### src/rtl/ps2_key_tracker.sv
// Tracks shift / caps-lock / num-lock state from PS/2 make/break events and
// queues non-modifier key presses, each with a modifier snapshot, in a FWFT FIFO.
module ps2_key_tracker #(
  parameter int DEPTH           = 8,
  parameter int REPEAT_SUPPRESS = 1
) (
  input  logic                     clk,
  input  logic                     rst,
  input  logic                     key_down,
  input  logic                     key_up,
  input  logic [7:0]               scan_code,
  output logic                     shift,
  output logic                     caps_lock,
  output logic                     num_lock,
  output logic                     out_valid,
  input  logic                     out_ready,
  output logic [7:0]               out_scan_code,
  output logic                     out_shift,
  output logic                     out_caps_lock,
  output logic                     out_num_lock,
  output logic [$clog2(DEPTH):0]   count,
  output logic                     overflow
);

  localparam int PTR_W = $clog2(DEPTH);
  localparam int CNT_W = PTR_W + 1;
  localparam logic [CNT_W-1:0] DEPTH_C = CNT_W'(DEPTH);

  localparam logic [7:0] CODE_LSHIFT = 8'h12;
  localparam logic [7:0] CODE_RSHIFT = 8'h59;
  localparam logic [7:0] CODE_CAPS   = 8'h58;
  localparam logic [7:0] CODE_NUM    = 8'h77;

  logic             lshift_held, rshift_held, caps_held, num_held;
  logic [7:0]       held_code;
  logic [PTR_W-1:0] wr_ptr, rd_ptr;
  logic [10:0]      mem [DEPTH];

  logic ev_valid, ev_down, ev_up, is_mod, press, repeat_hit;
  logic push_req, pop, full, push;
  logic [10:0] entry, head;

  // Both pulses in one cycle are treated as a release only.
  assign ev_valid   = (scan_code != 8'h00);
  assign ev_up      = key_up & ev_valid;
  assign ev_down    = key_down & ~key_up & ev_valid;
  assign is_mod     = (scan_code == CODE_LSHIFT) || (scan_code == CODE_RSHIFT) ||
                      (scan_code == CODE_CAPS)   || (scan_code == CODE_NUM);
  assign press      = ev_down & ~is_mod;
  assign repeat_hit = (REPEAT_SUPPRESS != 0) && (scan_code == held_code);
  assign push_req   = press & ~repeat_hit;

  assign shift     = lshift_held | rshift_held;
  assign out_valid = (count != '0);
  assign pop       = out_valid & out_ready;
  assign full      = (count == DEPTH_C);
  assign push      = push_req & (~full | pop);
  assign entry     = {scan_code, shift, caps_lock, num_lock};

  assign head          = mem[rd_ptr];
  assign out_scan_code = head[10:3];
  assign out_shift     = head[2];
  assign out_caps_lock = head[1];
  assign out_num_lock  = head[0];

  // Storage needs no reset: entries are only visible once count covers them.
  always_ff @(posedge clk) begin
    if (push) mem[wr_ptr] <= entry;
  end

  always_ff @(posedge clk or negedge rst) begin
    if (!rst) begin
      lshift_held <= 1'b0;
      rshift_held <= 1'b0;
      caps_held   <= 1'b0;
      num_held    <= 1'b0;
      caps_lock   <= 1'b0;
      num_lock    <= 1'b0;
      held_code   <= 8'h00;
      wr_ptr      <= '0;
      rd_ptr      <= '0;
      count       <= '0;
      overflow    <= 1'b0;
    end else begin
      overflow <= push_req & full & ~pop;

      if (ev_down) begin
        case (scan_code)
          CODE_LSHIFT: lshift_held <= 1'b1;
          CODE_RSHIFT: rshift_held <= 1'b1;
          CODE_CAPS: begin
            if (!caps_held) caps_lock <= ~caps_lock;
            caps_held <= 1'b1;
          end
          CODE_NUM: begin
            if (!num_held) num_lock <= ~num_lock;
            num_held <= 1'b1;
          end
          default: if (push_req) held_code <= scan_code;
        endcase
      end

      if (ev_up) begin
        case (scan_code)
          CODE_LSHIFT: lshift_held <= 1'b0;
          CODE_RSHIFT: rshift_held <= 1'b0;
          CODE_CAPS:   caps_held   <= 1'b0;
          CODE_NUM:    num_held    <= 1'b0;
          default:     if (scan_code == held_code) held_code <= 8'h00;
        endcase
      end

      if (push) wr_ptr <= wr_ptr + PTR_W'(1);
      if (pop)  rd_ptr <= rd_ptr + PTR_W'(1);

      case ({push, pop})
        2'b10:   count <= count + CNT_W'(1);
        2'b01:   count <= count - CNT_W'(1);
        default: count <= count;
      endcase
    end
  end

endmodule

### config.mk
export PLATFORM = asap7
export DESIGN_NAME = ps2_key_tracker
export DESIGN_NICKNAME = d
export VERILOG_FILES = /design/src/rtl/ps2_key_tracker.sv
export SDC_FILE = /design/constraint.sdc
export NUM_CORES = 1
export LEC_CHECK = 0
export BUFFER_PORTS_ARGS = -buffer_cell BUFx4_ASAP7_75t_R
export CAP_MARGIN = 10
export CORE_ASPECT_RATIO = 0.6
export CORE_MARGIN = 0.75
export CORE_UTILIZATION = 30
export CORNER = BC
export DETAILED_ROUTE_END_ITERATION = 10
export PLACE_DENSITY = 0.52
export SLEW_MARGIN = 20
export SYNTH_ARGS = -nofsm -noshare
export SYNTH_HDL_FRONTEND = slang
export SYNTH_SLANG_ARGS = --single-unit
### constraint.sdc
# times in ps, capacitances in fF
create_clock -name clk -period 385 [get_ports clk]
set_input_delay 57.75 -clock clk [delete_from_list [all_inputs] [get_ports clk]]
set_output_delay 57.75 -clock clk [all_outputs]
set_load 1 [all_outputs]
Yosys cells after proc, flatten, opt, wreduce, memory -nomap -nowiden:

Memory sizes are Yosys's and may differ from the RTL's.
Cells that the tools add are included.

* flip-flop bits (word level): 25
* memory bits (writable): 88
* input bits: 13
* output and inout port bits: 20
* logic and storage cells: 78
* memories: 1

Memories
* mem: words 8, width 11, rd ports 1, clocked after memory_dff 0, wr ports 1, line 37 `logic [10:0] mem [DEPTH];`

* add/sub/neg operators: 4
* eq/ne operators: 8
* muxes and demuxes: 25
* bitwise logic cells: 20
* reductions and logical operators: 9

Operators with widths (number)
* $mux 8: 6
* $eq 8x7->1 const B: 3
* $mux 1: 18
* $and 1x1->1: 9
* $not 1->1: 9
* $eq 8x5->1 const B: 1
* $eq 8x8->1: 1
* $pmux 4 s2: 1
* $reduce_bool 8->1: 1
* $add 3x1->3 const B: 2
* $reduce_and 3->1: 2
* $add 4x1->4 const B: 1
* $eq 4x4->1 const B: 1
* $reduce_bool 4->1: 1
* $reduce_or 4->1: 1
* $sub 4x1->4 const B: 1
* $logic_or 1x1->1: 3
* $eq 2x1->1 const B: 1
* $eq 2x2->1 const B: 1
* $or 1x1->1: 2
* $reduce_bool 2->1: 1

Logic depth before layout (Yosys ltp):

Gate-level depths: netlist (run 1).

* word-level depth: 13
* mapped depth: 12
* depth with buffers taken out: 10

Worst setup path after synthesis (run 1):

Ideal clock, no wire load.

* path type: input-to-reg
* start: in scan_code[7]
* end: reg count[2]
* library setup time: 14.7 ps
* arrival time: 284.7 ps
* path slack: 85.6 ps
* cell stages on the path: 12
* cell sequence: BUFx2 > OR4x1 > OA211x2 > BUFx6f > OA21x2 > AO31x2 > INVx1 > FAx1 > INVx1 > AND5x1 > AO32x1 > XNOR2x2

* word-level cells in the longest chain between the ends: 10
* elaborated cells between the ends (all ways): 19

RTL lines
* from (decl): line 11 `input logic [7:0] scan_code,`
* $eq 8x5->1 or $eq 8x7->1 (tied branches): line 47 `assign is_mod = (scan_code == CODE_LSHIFT) || (scan_code == CODE_RSHIFT) ||`
* $logic_or 1x1->1 (2 in series): line 47
* $logic_or 1x1->1: line 48 `(scan_code == CODE_CAPS) || (scan_code == CODE_NUM);`
* $not 1->1: line 49 `assign press = ev_down & ~is_mod;`
* $and 1x1->1: line 49
* $and 1x1->1 (*): line 51 `assign push_req = press & ~repeat_hit;`
* $and 1x1->1 (*): line 57 `assign push = push_req & (~full | pop);`
* $eq 2x1->1 or $eq 2x2->1 (tied branches): line 116 `case ({push, pop})`
* $pmux 4 s2 or $reduce_bool 2->1 (tied branches)
* to (signal assigned): line 117 `2'b10: count <= count + CNT_W'(1);`
* to (signal assigned): line 118 `2'b01: count <= count - CNT_W'(1);`
* to (signal assigned): line 119 `default: count <= count;`
* to (decl): line 21 `output logic [$clog2(DEPTH):0] count,`

Every way passes the cells marked *; elsewhere a longest branch is shown, timed or not.
A chain may end at the register's enable or synchronous reset.

Worst setup path in the final report (run 1):

* start: reg rd_ptr[0]
* end: out out_scan_code[5]

* word-level cells in the longest chain between the ends: 1

RTL lines
* from (decl): line 36 `logic [PTR_W-1:0] wr_ptr, rd_ptr;`
* from (signal assigned): line 114 `if (pop) rd_ptr <= rd_ptr + PTR_W'(1);`
* $mem_v2 8x11
* to (decl): line 17 `output logic [7:0] out_scan_code,`

No other way between the ends.

==> flow_metrics.py, run 1 <==
metrics = {
    "routing": {
        "drt_iter0_markers": 180,
        "first_pass_iters": 4,
        "drt_wl_total_mm": 2.160,
        "ant_nets": 0,
        "remaining_drc_errors": 0,
        "vias_per_cell": 7.836,
        "routedWlPerCell_um": 2.703,
        "vias": 6261,
    },
    "global_route": {
        "use_m2_pct": 21.68,
        "grt_usage_pct": 7.904,
        "gr-total-overflow": 0,
        "grt-busiest-layer": "M2",
        "use_m3_pct": 13.19,
        "grt_pass1_vias": 5442,
        "grt_max_degree": 46,
        "grt_first_pass_wirelength_mm": 3.180,
        "m4_usage_pct": 2.390,
    },
    "synth": {
        "synth-seq-cells": 113,
        "yosys.area.top_type_share_pct": 29.94,
        "synth.distinct_cells": 38,
        "avgSynthCellArea_um2": 0.1297,
        "synth_area_leader_cell": "DFFHQNx1",
        "syn_area_um2": 85.70,
        "netlist_instances": 661,
        "synth_seq_area_share_pct": 41.00,
        "synthTopCellsByArea": "DFFHQNx1, DFFASRHQNx1, AO21x1, AND3x1, OA211x2",
        "ys_warn_count": 1,
    },
    "critical_path": {
        "crit_required_ps": 327,
        "critPathCaptureType": "output pin",
        "worst_setup_path_start_kind": "flop",
        "arrival_ps": 286,
        "path_cells": "BUFx3 > OA211x2 > OR3x1 > OA21x2 > BUFx4",
        "critPathKind": "reg2out",
        "crit_slowest_cell": "DFFASRHQNx1",
        "cp_slowest_stage_delay_ps": 61,
        "critPathTopFamily": "flip-flops",
        "cp_max_fo": 41,
        "critPathBufInv": 2,
    },
    "timing": {
        "worst_clock_skew_ps": 4.994,
        "max_freq_mhz": 2906,
        "slew_headroom_pct": 61.39,
        "post-route-min-period_ps": 344.1,
        "hold_viol_final": 0,
        "drv_slew": 0,
        "rsz0062_at_grt": "false",
        "fin_crit_sh_pct": 89.37,
        "tns_ps": 0,
        "worst_slew_pin_slew_ps": 123.5,
        "setup_violations": 0,
    },
    "final_layout": {
        "final_nets": 705,
        "drive_above_1_share_pct": 28.02,
        "final_util_pct": 34.04,
        "final_cell_mix": "DFFHQNx1, INVx1, AO21x1",
        "final_common_cell": "DFFHQNx1",
        "antennaDiodeCount": 0,
        "synthToLayoutAreaGrowth_pct": 12.01,
    },
    "run": {
        "drv_cap": 0,
    },
    "clocking": {
        "clkLatencyLatePin_ps": 59,
        "cts.sinks": 113,
        "cts_setup_buffers": 0,
        "cts_root_buffer": "BUFx8",
        "cts_hold_buffers": 0,
        "tritoncts": "done",
        "clock_path_buffers": 2,
        "numCtsBuffers": 17,
        "clk_pin_slew_ps": 10,
        "h-tree-depth": 4,
        "post_cts_resized": 0,
    },
    "min_path": {
        "min_path_type": "in2async",
    },
    "die": {
        "dieArea_um2": 340.3,
        "die_x_um": 23.32,
        "rows": 48,
        "core_um2": 282.0,
        "start_util_pct": 30.39,
        "die_h_um": 14.59,
        "ios": 33,
    },
    "power": {
        "pwr-share-seq_pct": 32.1,
        "switchingPower_uw": 853.9,
        "internal_power_mw": 1.843,
        "total_power_mw": 2.697,
        "p_sw_share_pct": 31.66,
        "ir_drop_mv": 10.23,
        "power_leakage_nw": 58.36,
        "combPwrFrac_pct": 40.2,
        "power_density_nw_per_um2": 28100,
        "clkPwrFrac_pct": 27.7,
    },
    "place": {
        "post-dp-hpwl_mm": 1.444,
        "io_buffer_count": 32,
        "gp_congestion": 0.5583,
    },
    "status": {
        "outcome": "finished clean",
    },
}
-- sequential cells by signal, summed over array words and instances, names as in the netlist --
| name | flops |
|---|---|
| caps_held | 1 |
| lshift_held | 1 |
| wr_ptr | 3 |
| held_code | 8 |
| num_held | 1 |
| num_lock | 1 |
| caps_lock | 1 |
| rshift_held | 1 |
| overflow | 1 |
| count | 4 |
| rd_ptr | 3 |
| mem | 88 |
-- final cells by class --
class / instances / area [µm²]
tap: 96 / 2.799
inverter: 83 / 3.630
tie: 25 / 1.094
clock buffer: 29 / 7.232
clock inverter: 2 / 0.1458
multi-input combinational: 409 / 41.76
sequential: 113 / 35.14
fill: 1267 / 186.0
timing repair buffer: 42 / 4.199
-- per-layer routing --
metal | vias up | share of wire, % | routed length, µm
M6 | 0 | 0 | 0
M4 | 40 | 9.0 | 194
M1 | 2269 | - | -
M5 | 0 | 1.5 | 32
M7 | - | 0 | 0
M3 | 373 | 41 | 895
M2 | 3579 | 48 | 1037
-- final timing paths --
path / start / to / slack [ps] / cells after the start
max: rd_ptr[0] / out_scan_code[5] / 41 / 5
min: rst / wr_ptr[2] / 5 / 1
max reg2reg: held_code[2] / count[2] / 103 / 10
min reg2reg: mem[6][4] / mem[6][4] / 36 / 1
max in group asynchronous: rst / held_code[1] / 354 / 1
min in group clk: key_up / caps_held / 28 / 4
-- worst reg2reg max path, stage delays in order, from the launching register on --
cell	delay, ps
DFFASRHQNx1	48
XNOR2x2	29
OR4x2	35
OA21x2	27
AO31x2	23
INVx1	10
FAx1	17
INVx1	9
AND5x1	26
AO32x1	21
XNOR2x2	22
-- power groups by stage --
stage	clock [mW]	combinational [mW]	sequential, mW
4_1_cts	0.753	1.08	0.868
3_3_place_gp	0	1.08	0.878
5_1_grt	0.772	1.13	0.875
6_report	0.747	1.08	0.866
3_5_place_dp	0	1.08	0.879
2_1_floorplan	0	0.897	0.864
-- cells in the mapped netlist (all sizes together) --
cell       count
AND3          72
NAND3          1
AOI22          1
AO31           1
XOR2           1
BUF           55
TIEHI          1
NOR3           1
INV           83
DFFASRHQN     25
OR2            2
OAI21         12
OR3           20
NOR2          14
OR4            8
NAND2         54
FA             1
AO32           1
AND2           8
AOI21         30
OR5            2
XNOR2         16
DFFHQN        88
OA21          31
AND4           2
AND5           4
OA211         43
AO21          84
-- cells by family after synthesis --
kind of cell,after synthesis,share of synthesized area (%)
AO/OA/AOI/OAI,203,24.60
AND/OR/NAND/NOR,188,20.70
buffers and inverters,138,10.22
flip-flops,113,41.00
XOR/XNOR,17,3.181
adder cells (fa/ha/maj),1,0.2382
other,1,0.05104
-- metrics by stage --
| stage | hold slack (ps) | cell area, µm² | setup WS [ps] | cells |
|---|---|---|---|---|
| 4_1_cts | 4.991 | 95.99 | 48.50 | 799 |
| 2_1_floorplan | 35.26 | 86.75 | 85.57 | 685 |
| 6_report | 5.255 | 95.99 | 40.94 | 799 |
| 3_3_place_gp | 36.10 | 88.62 | 66.85 | 768 |
| 3_5_place_dp | 36.35 | 88.62 | 65.17 | 768 |
| 5_1_grt | 2.585 | 95.99 | 35.67 | 799 |
No activity file was read; power rests on OpenSTA's default activity.
==> run 2, diff against run 1 <==
--- a/config.mk
+++ b/config.mk
@@ -12,7 +12,8 @@
 export CORE_UTILIZATION = 30
 export CORNER = BC
 export DETAILED_ROUTE_END_ITERATION = 10
-export PLACE_DENSITY = 0.52
+export PLACE_DENSITY_LB_ADDON = 0.08
+export REMOVE_ABC_BUFFERS = 1
 export SLEW_MARGIN = 20
 export SYNTH_ARGS = -nofsm -noshare
 export SYNTH_HDL_FRONTEND = slang
==> run 2 against run 1 <==
Final cell count up 0.75%. Cell area grew 0.38%. Maximum frequency increased by 2.6%. Flip-flop and latch count unchanged. Register-to-register slack about the same. Non-clock buffer count up 5. Sequential share of layout area is 0.14 points lower. Highest routed layer unchanged.
==> flow_metrics.py, run 2 (synthesized netlist as in run 1, its figures left out) <==
metrics = {
    "critical_path": {
        "timing.rr.start": "held_code[2]",
        "crit_required_ps": 327,
        "arrival_ps": 277,
        "path_cells": "BUFx6f > NAND2x1 > OA211x2 > OR3x1 > OA21x2 > BUFx4",
        "critPathKind": "reg2out",
        "cp_slowest_stage_delay_ps": 82,
        "worst_r2r_endpoint": "count[2]",
        "critPathBufInv": 2,
        "critPathCaptureType": "output pin",
        "path_depth": 6,
        "worst_setup_path_start_kind": "flop",
        "critPathTopFamily": "flip-flops",
        "crit_slowest_cell": "DFFASRHQNx1",
        "reg2reg_depth": 10,
        "rrSetupSlack_ps": 102,
        "cp_max_fo": 28,
    },
    "die": {
        "core_um2": 282.0,
        "die_h_um": 14.59,
        "ios": 33,
        "dieArea_um2": 340.3,
        "rows": 48,
        "die_x_um": 23.32,
        "start_util_pct": 30.39,
    },
    "routing": {
        "drt_wl_total_mm": 2.440,
        "remaining_drc_errors": 0,
        "ant_nets": 0,
        "routedWlPerCell_um": 3.031,
        "first_pass_iters": 2,
        "vias": 6305,
        "wl_m2_mm": 1.203,
        "drt_iter0_markers": 106,
        "wl_m4_um": 157,
        "vias_per_cell": 7.832,
        "route.m3.wl_mm": 1.037,
    },
    "final_layout": {
        "drive_above_1_share_pct": 28.63,
        "final_util_pct": 34.17,
        "final_cell_mix": "DFFHQNx1, INVx1, AO21x1",
        "final_common_cell": "DFFHQNx1",
        "top_register": "mem",
        "antennaDiodeCount": 0,
        "top_regs": "mem: 88 flops, held_code: 8 flops, count: 4 flops",
        "final_nets": 710,
        "largest_reg_flops": 88,
        "synthToLayoutAreaGrowth_pct": 12.44,
    },
    "status": {
        "outcome": "finished clean",
    },
    "power": {
        "power_leakage_nw": 58.46,
        "power_density_nw_per_um2": 28210,
        "ir_drop_mv": 9.982,
    },
    "place": {
        "io_buffer_count": 32,
        "post-dp-hpwl_mm": 1.584,
        "gp_congestion": 0.5453,
    },
    "clocking": {
        "clock_path_buffers": 2,
        "cts_setup_buffers": 0,
        "h-tree-depth": 4,
        "cts_root_buffer": "BUFx8",
        "tritoncts": "done",
        "numCtsBuffers": 17,
        "clk_pin_slew_ps": 9,
        "clkLatencyLatePin_ps": 61,
        "cts.sinks": 113,
    },
    "timing": {
        "max_freq_mhz": 2983,
        "hold_viol_final": 0,
        "setup_violations": 0,
        "rsz0062_at_grt": "false",
        "drv_slew": 0,
        "worst_slew_pin_slew_ps": 129.4,
        "fin_crit_sh_pct": 87.07,
        "post-route-min-period_ps": 335.2,
        "hold_slack_ps": 13.55,
        "worst_clock_skew_ps": 6.795,
        "slew_headroom_pct": 59.55,
    },
    "min_path": {
        "min_path_type": "in2async",
    },
    "global_route": {
        "grt_max_degree": 29,
        "grt_first_pass_wirelength_mm": 3.523,
        "gr-total-overflow": 0,
        "grt_pass1_vias": 5618,
        "grt_usage_pct": 9.048,
    },
    "run": {
        "drv_cap": 0,
    },
}
run 2: cell types whose count changed in the layout (fill, tap and decap cells not counted), sizes merged:
cell,delta
INV,-1
BUF,+7
run 2: what timing repair did:
item                                   CTS  global route
endpoints found under the hold margin    0             3
hold buffers                             0             1
resized for setup                        0             0
run 2: worst max-delay path by stage:
stage          slack, ps          from          endpoint
6_report              50     rd_ptr[0]         out_shift
5_1_grt               42     rd_ptr[0]         out_shift
4_1_cts               50     rd_ptr[1]  out_scan_code[1]
3_5_place_dp          64  scan_code[6]          count[2]
3_3_place_gp          65  scan_code[5]          count[2]
2_1_floorplan         -5     rd_ptr[0]     out_caps_lock
run 2: per-layer routing:
metal | part of all wire, % | vias up | track usage, %
M1 | - | 2280 | -
M2 | 49 | 3674 | 24.12
M3 | 43 | 303 | 15.51
M4 | 6.4 | 48 | 3.045
M5 | 1.7 | 0 | 1.789
M6 | 0 | 0 | 0
M7 | 0 | - | 0
run 2: power breakdown:
part           internal (mW)  total [mW]  switching (mW)
Clock                  0.514       0.738           0.224
Combinational          0.569        1.10           0.529
Sequential             0.757       0.882           0.125
run 2: stage by stage:
step	worst slack (ps)	std cells	instance area, µm²	power [mW]	TNS, ps
floorplan	-4.663	630	81.62	1.733	-51.29
global placement	64.95	772	89.03	1.988	0
detailed placement	64.48	772	89.03	1.994	0
CTS	50.02	804	96.29	2.731	0
global route	42.39	805	96.36	2.807	0
finish	49.79	805	96.36	2.719	0
run 2: final cells by class:
| class | count | area, µm² |
|---|---|---|
| flip-flops and latches | 113 | 35.14 |
| well taps | 96 | 2.799 |
| inverters | 83 | 3.630 |
| tie cells | 25 | 1.094 |
| repair buffers | 47 | 4.680 |
| multi-input cells | 409 | 41.76 |
| clock buffers | 31 | 7.188 |
| fillers | 1339 | 185.7 |
| clock inverters | 1 | 0.07290 |
==> run 3, diff against run 2 <==
==> constraint.sdc (replaced) <==
# times in ps, capacitances in fF
create_clock -name clk -period 285 [get_ports clk]
set_input_delay 42.75 -clock clk [delete_from_list [all_inputs] [get_ports clk]]
set_output_delay 42.75 -clock clk [all_outputs]
set_load 1 [all_outputs]
==> run 3 against run 2 <==
Hold slack worse by 3.7 ps. Setup slack worse by 44 ps. Core utilization up 1.4 points. Via count up 1.5%. Cell area up 4.2%. Critical path type unchanged. Critical endpoint is now out_scan_code[6]. Sequential power up 34%. Register-to-register slack worse by 84 ps.
==> flow_metrics.py, run 3 (synthesized netlist as in run 1, its figures left out) <==
metrics = {
    "status": {
        "outcome": "finished clean",
    },
    "routing": {
        "remaining_drc_errors": 0,
        "ant_nets": 0,
        "drt_wl_total_mm": 2.344,
        "route.m3.wl_um": 997,
        "vias_per_cell": 7.572,
        "routedWlPerCell_um": 2.774,
        "wl_m4_um": 165,
        "drt_iter0_markers": 169,
        "first_pass_iters": 3,
        "vias": 6398,
        "wl_m2_mm": 1.139,
    },
    "timing": {
        "hold_viol_final": 0,
        "slew_headroom_pct": 71.58,
        "tns_ps": 0,
        "post-route-min-period_ps": 278.9,
        "fin_ws_ps": 6.123,
        "rsz0062_at_grt": "true",
        "drv_slew": 0,
        "fin_crit_sh_pct": 97.85,
        "max_freq_mhz": 3586,
        "worst_clock_skew_ps": 6.101,
        "worst_slew_pin_slew_ps": 90.96,
        "setup_violations": 0,
    },
    "critical_path": {
        "cp_slowest_stage_delay_ps": 48,
        "critPathBufInv": 3,
        "crit_required_ps": 242,
        "worst_setup_path_start_kind": "flop",
        "rrSetupSlack_ps": 18,
        "cp_max_fo": 16,
        "reg2reg_depth": 10,
        "critPathKind": "reg2out",
        "arrival_ps": 236,
        "crit_slowest_cell": "DFFASRHQNx1",
        "path_depth": 7,
        "critPathCaptureType": "output pin",
        "timing.rr.start": "held_code[6]",
        "critPathTopFamily": "buffers and inverters",
        "worst_r2r_endpoint": "count[2]",
        "path_cells": "BUFx6f > BUFx12f > NAND2x1 > OA211x2 > OR3x1 > OA21x2 > BUFx4",
    },
    "clocking": {
        "cts.sinks": 113,
        "cts_root_buffer": "BUFx8",
        "clock_path_buffers": 2,
        "numCtsBuffers": 17,
        "clk_pin_slew_ps": 9,
        "clkLatencyLatePin_ps": 60,
        "tritoncts": "done",
        "h-tree-depth": 4,
    },
    "place": {
        "place_ws_ps": 6.834,
        "post-dp-hpwl_mm": 1.599,
        "io_buffer_count": 32,
        "gp_congestion": 0.5454,
    },
    "final_layout": {
        "drive_above_1_share_pct": 32.58,
        "final_nets": 750,
        "top_regs": "mem: 88 flops, held_code: 8 flops, count: 4 flops",
        "final_util_pct": 35.61,
        "antennaDiodeCount": 0,
        "largest_reg_flops": 88,
        "top_register": "mem",
        "final_cell_mix": "DFFHQNx1, INVx1, AO21x1",
        "synthToLayoutAreaGrowth_pct": 17.18,
        "final_common_cell": "DFFHQNx1",
    },
    "global_route": {
        "grt_usage_pct": 8.567,
        "gr-total-overflow": 0,
        "grt_pass1_vias": 5571,
        "grt_first_pass_wirelength_mm": 3.412,
        "grt_max_degree": 27,
    },
    "die": {
        "die_h_um": 14.59,
        "start_util_pct": 30.39,
        "core_um2": 282.0,
        "rows": 48,
        "die_x_um": 23.32,
        "dieArea_um2": 340.3,
        "ios": 33,
    },
    "power": {
        "power_density_nw_per_um2": 36940,
        "power_leakage_nw": 62.93,
        "ir_drop_mv": 12.01,
    },
    "run": {
        "drv_cap": 0,
    },
    "min_path": {
        "min_path_type": "in2async",
    },
}
[run 3: cell count changes in the layout (fill, tap and decap cells not counted), sizes merged]
cell	before	now
BUF	78	112
INV	84	90
[run 3: where the power goes]
group	total, mW	leakage, nW	switching, mW	internal (mW)
logic	1.55	40.0	0.729	0.822
clock network	0.979	6.85	0.320	0.659
registers	1.18	16.0	0.158	1.02
[run 3: worst register-to-register path, stage delays in order (launching register included)]
cell and delay, ps:
DFFASRHQNx1 47, XNOR2x2 28, OR4x2 33, OA21x2 22, AO31x2 18, INVx1 9
FAx1 17, INVx1 9, AND5x1 26, AO32x1 20, XNOR2x2 21
[run 3: repair_timing]
action                                  4_1_cts  5_1_grt
gates cloned                                  0        2
hold buffers                                  1        1
endpoints found under the setup margin       11        8
gates resized for setup                       1       11
endpoints found under the hold margin        25        4
setup buffers                                 3        0
[run 3: area by class of cell]
class	count	area, µm²
Clock buffer	25	6.576
Clock inverter	7	0.5395
Fill cell	1333	181.6
Inverter	83	3.645
Multi-Input combinational cell	409	41.76
Sequential cell	113	35.14
Tap cell	96	2.799
Tie cell	25	1.094
Timing Repair Buffer	87	8.879
[run 3: worst max-delay path by stage]
stage | start | to
2_1_floorplan | rd_ptr[0] | out_caps_lock
3_3_place_gp | scan_code[5] | count[2]
3_5_place_dp | scan_code[5] | count[2]
4_1_cts | rd_ptr[0] | out_scan_code[2]
5_1_grt | rd_ptr[0] | out_scan_code[0]
6_report | rd_ptr[0] | out_scan_code[6]
[run 3: per-stage QoR]
step                cells  total power, mW  instance area, µm²  hold WS (ps)
finish                845            3.710               100.4         9.876
global route          845            3.831               100.4         8.028
CTS                   842            3.689               99.76        0.4718
global placement      806            2.697               92.29         36.09
floorplan             630            2.341               81.62         25.85
detailed placement    806            2.700               92.29         36.25
[run 3: metal layers]
metal	up-vias	track usage, %	share of wire, %
M7	-	0	0
M6	0	0	0
M5	0	1.921	1.8
M4	54	2.930	7.0
M3	307	14.58	43
M2	3677	22.71	49
M1	2360	-	-
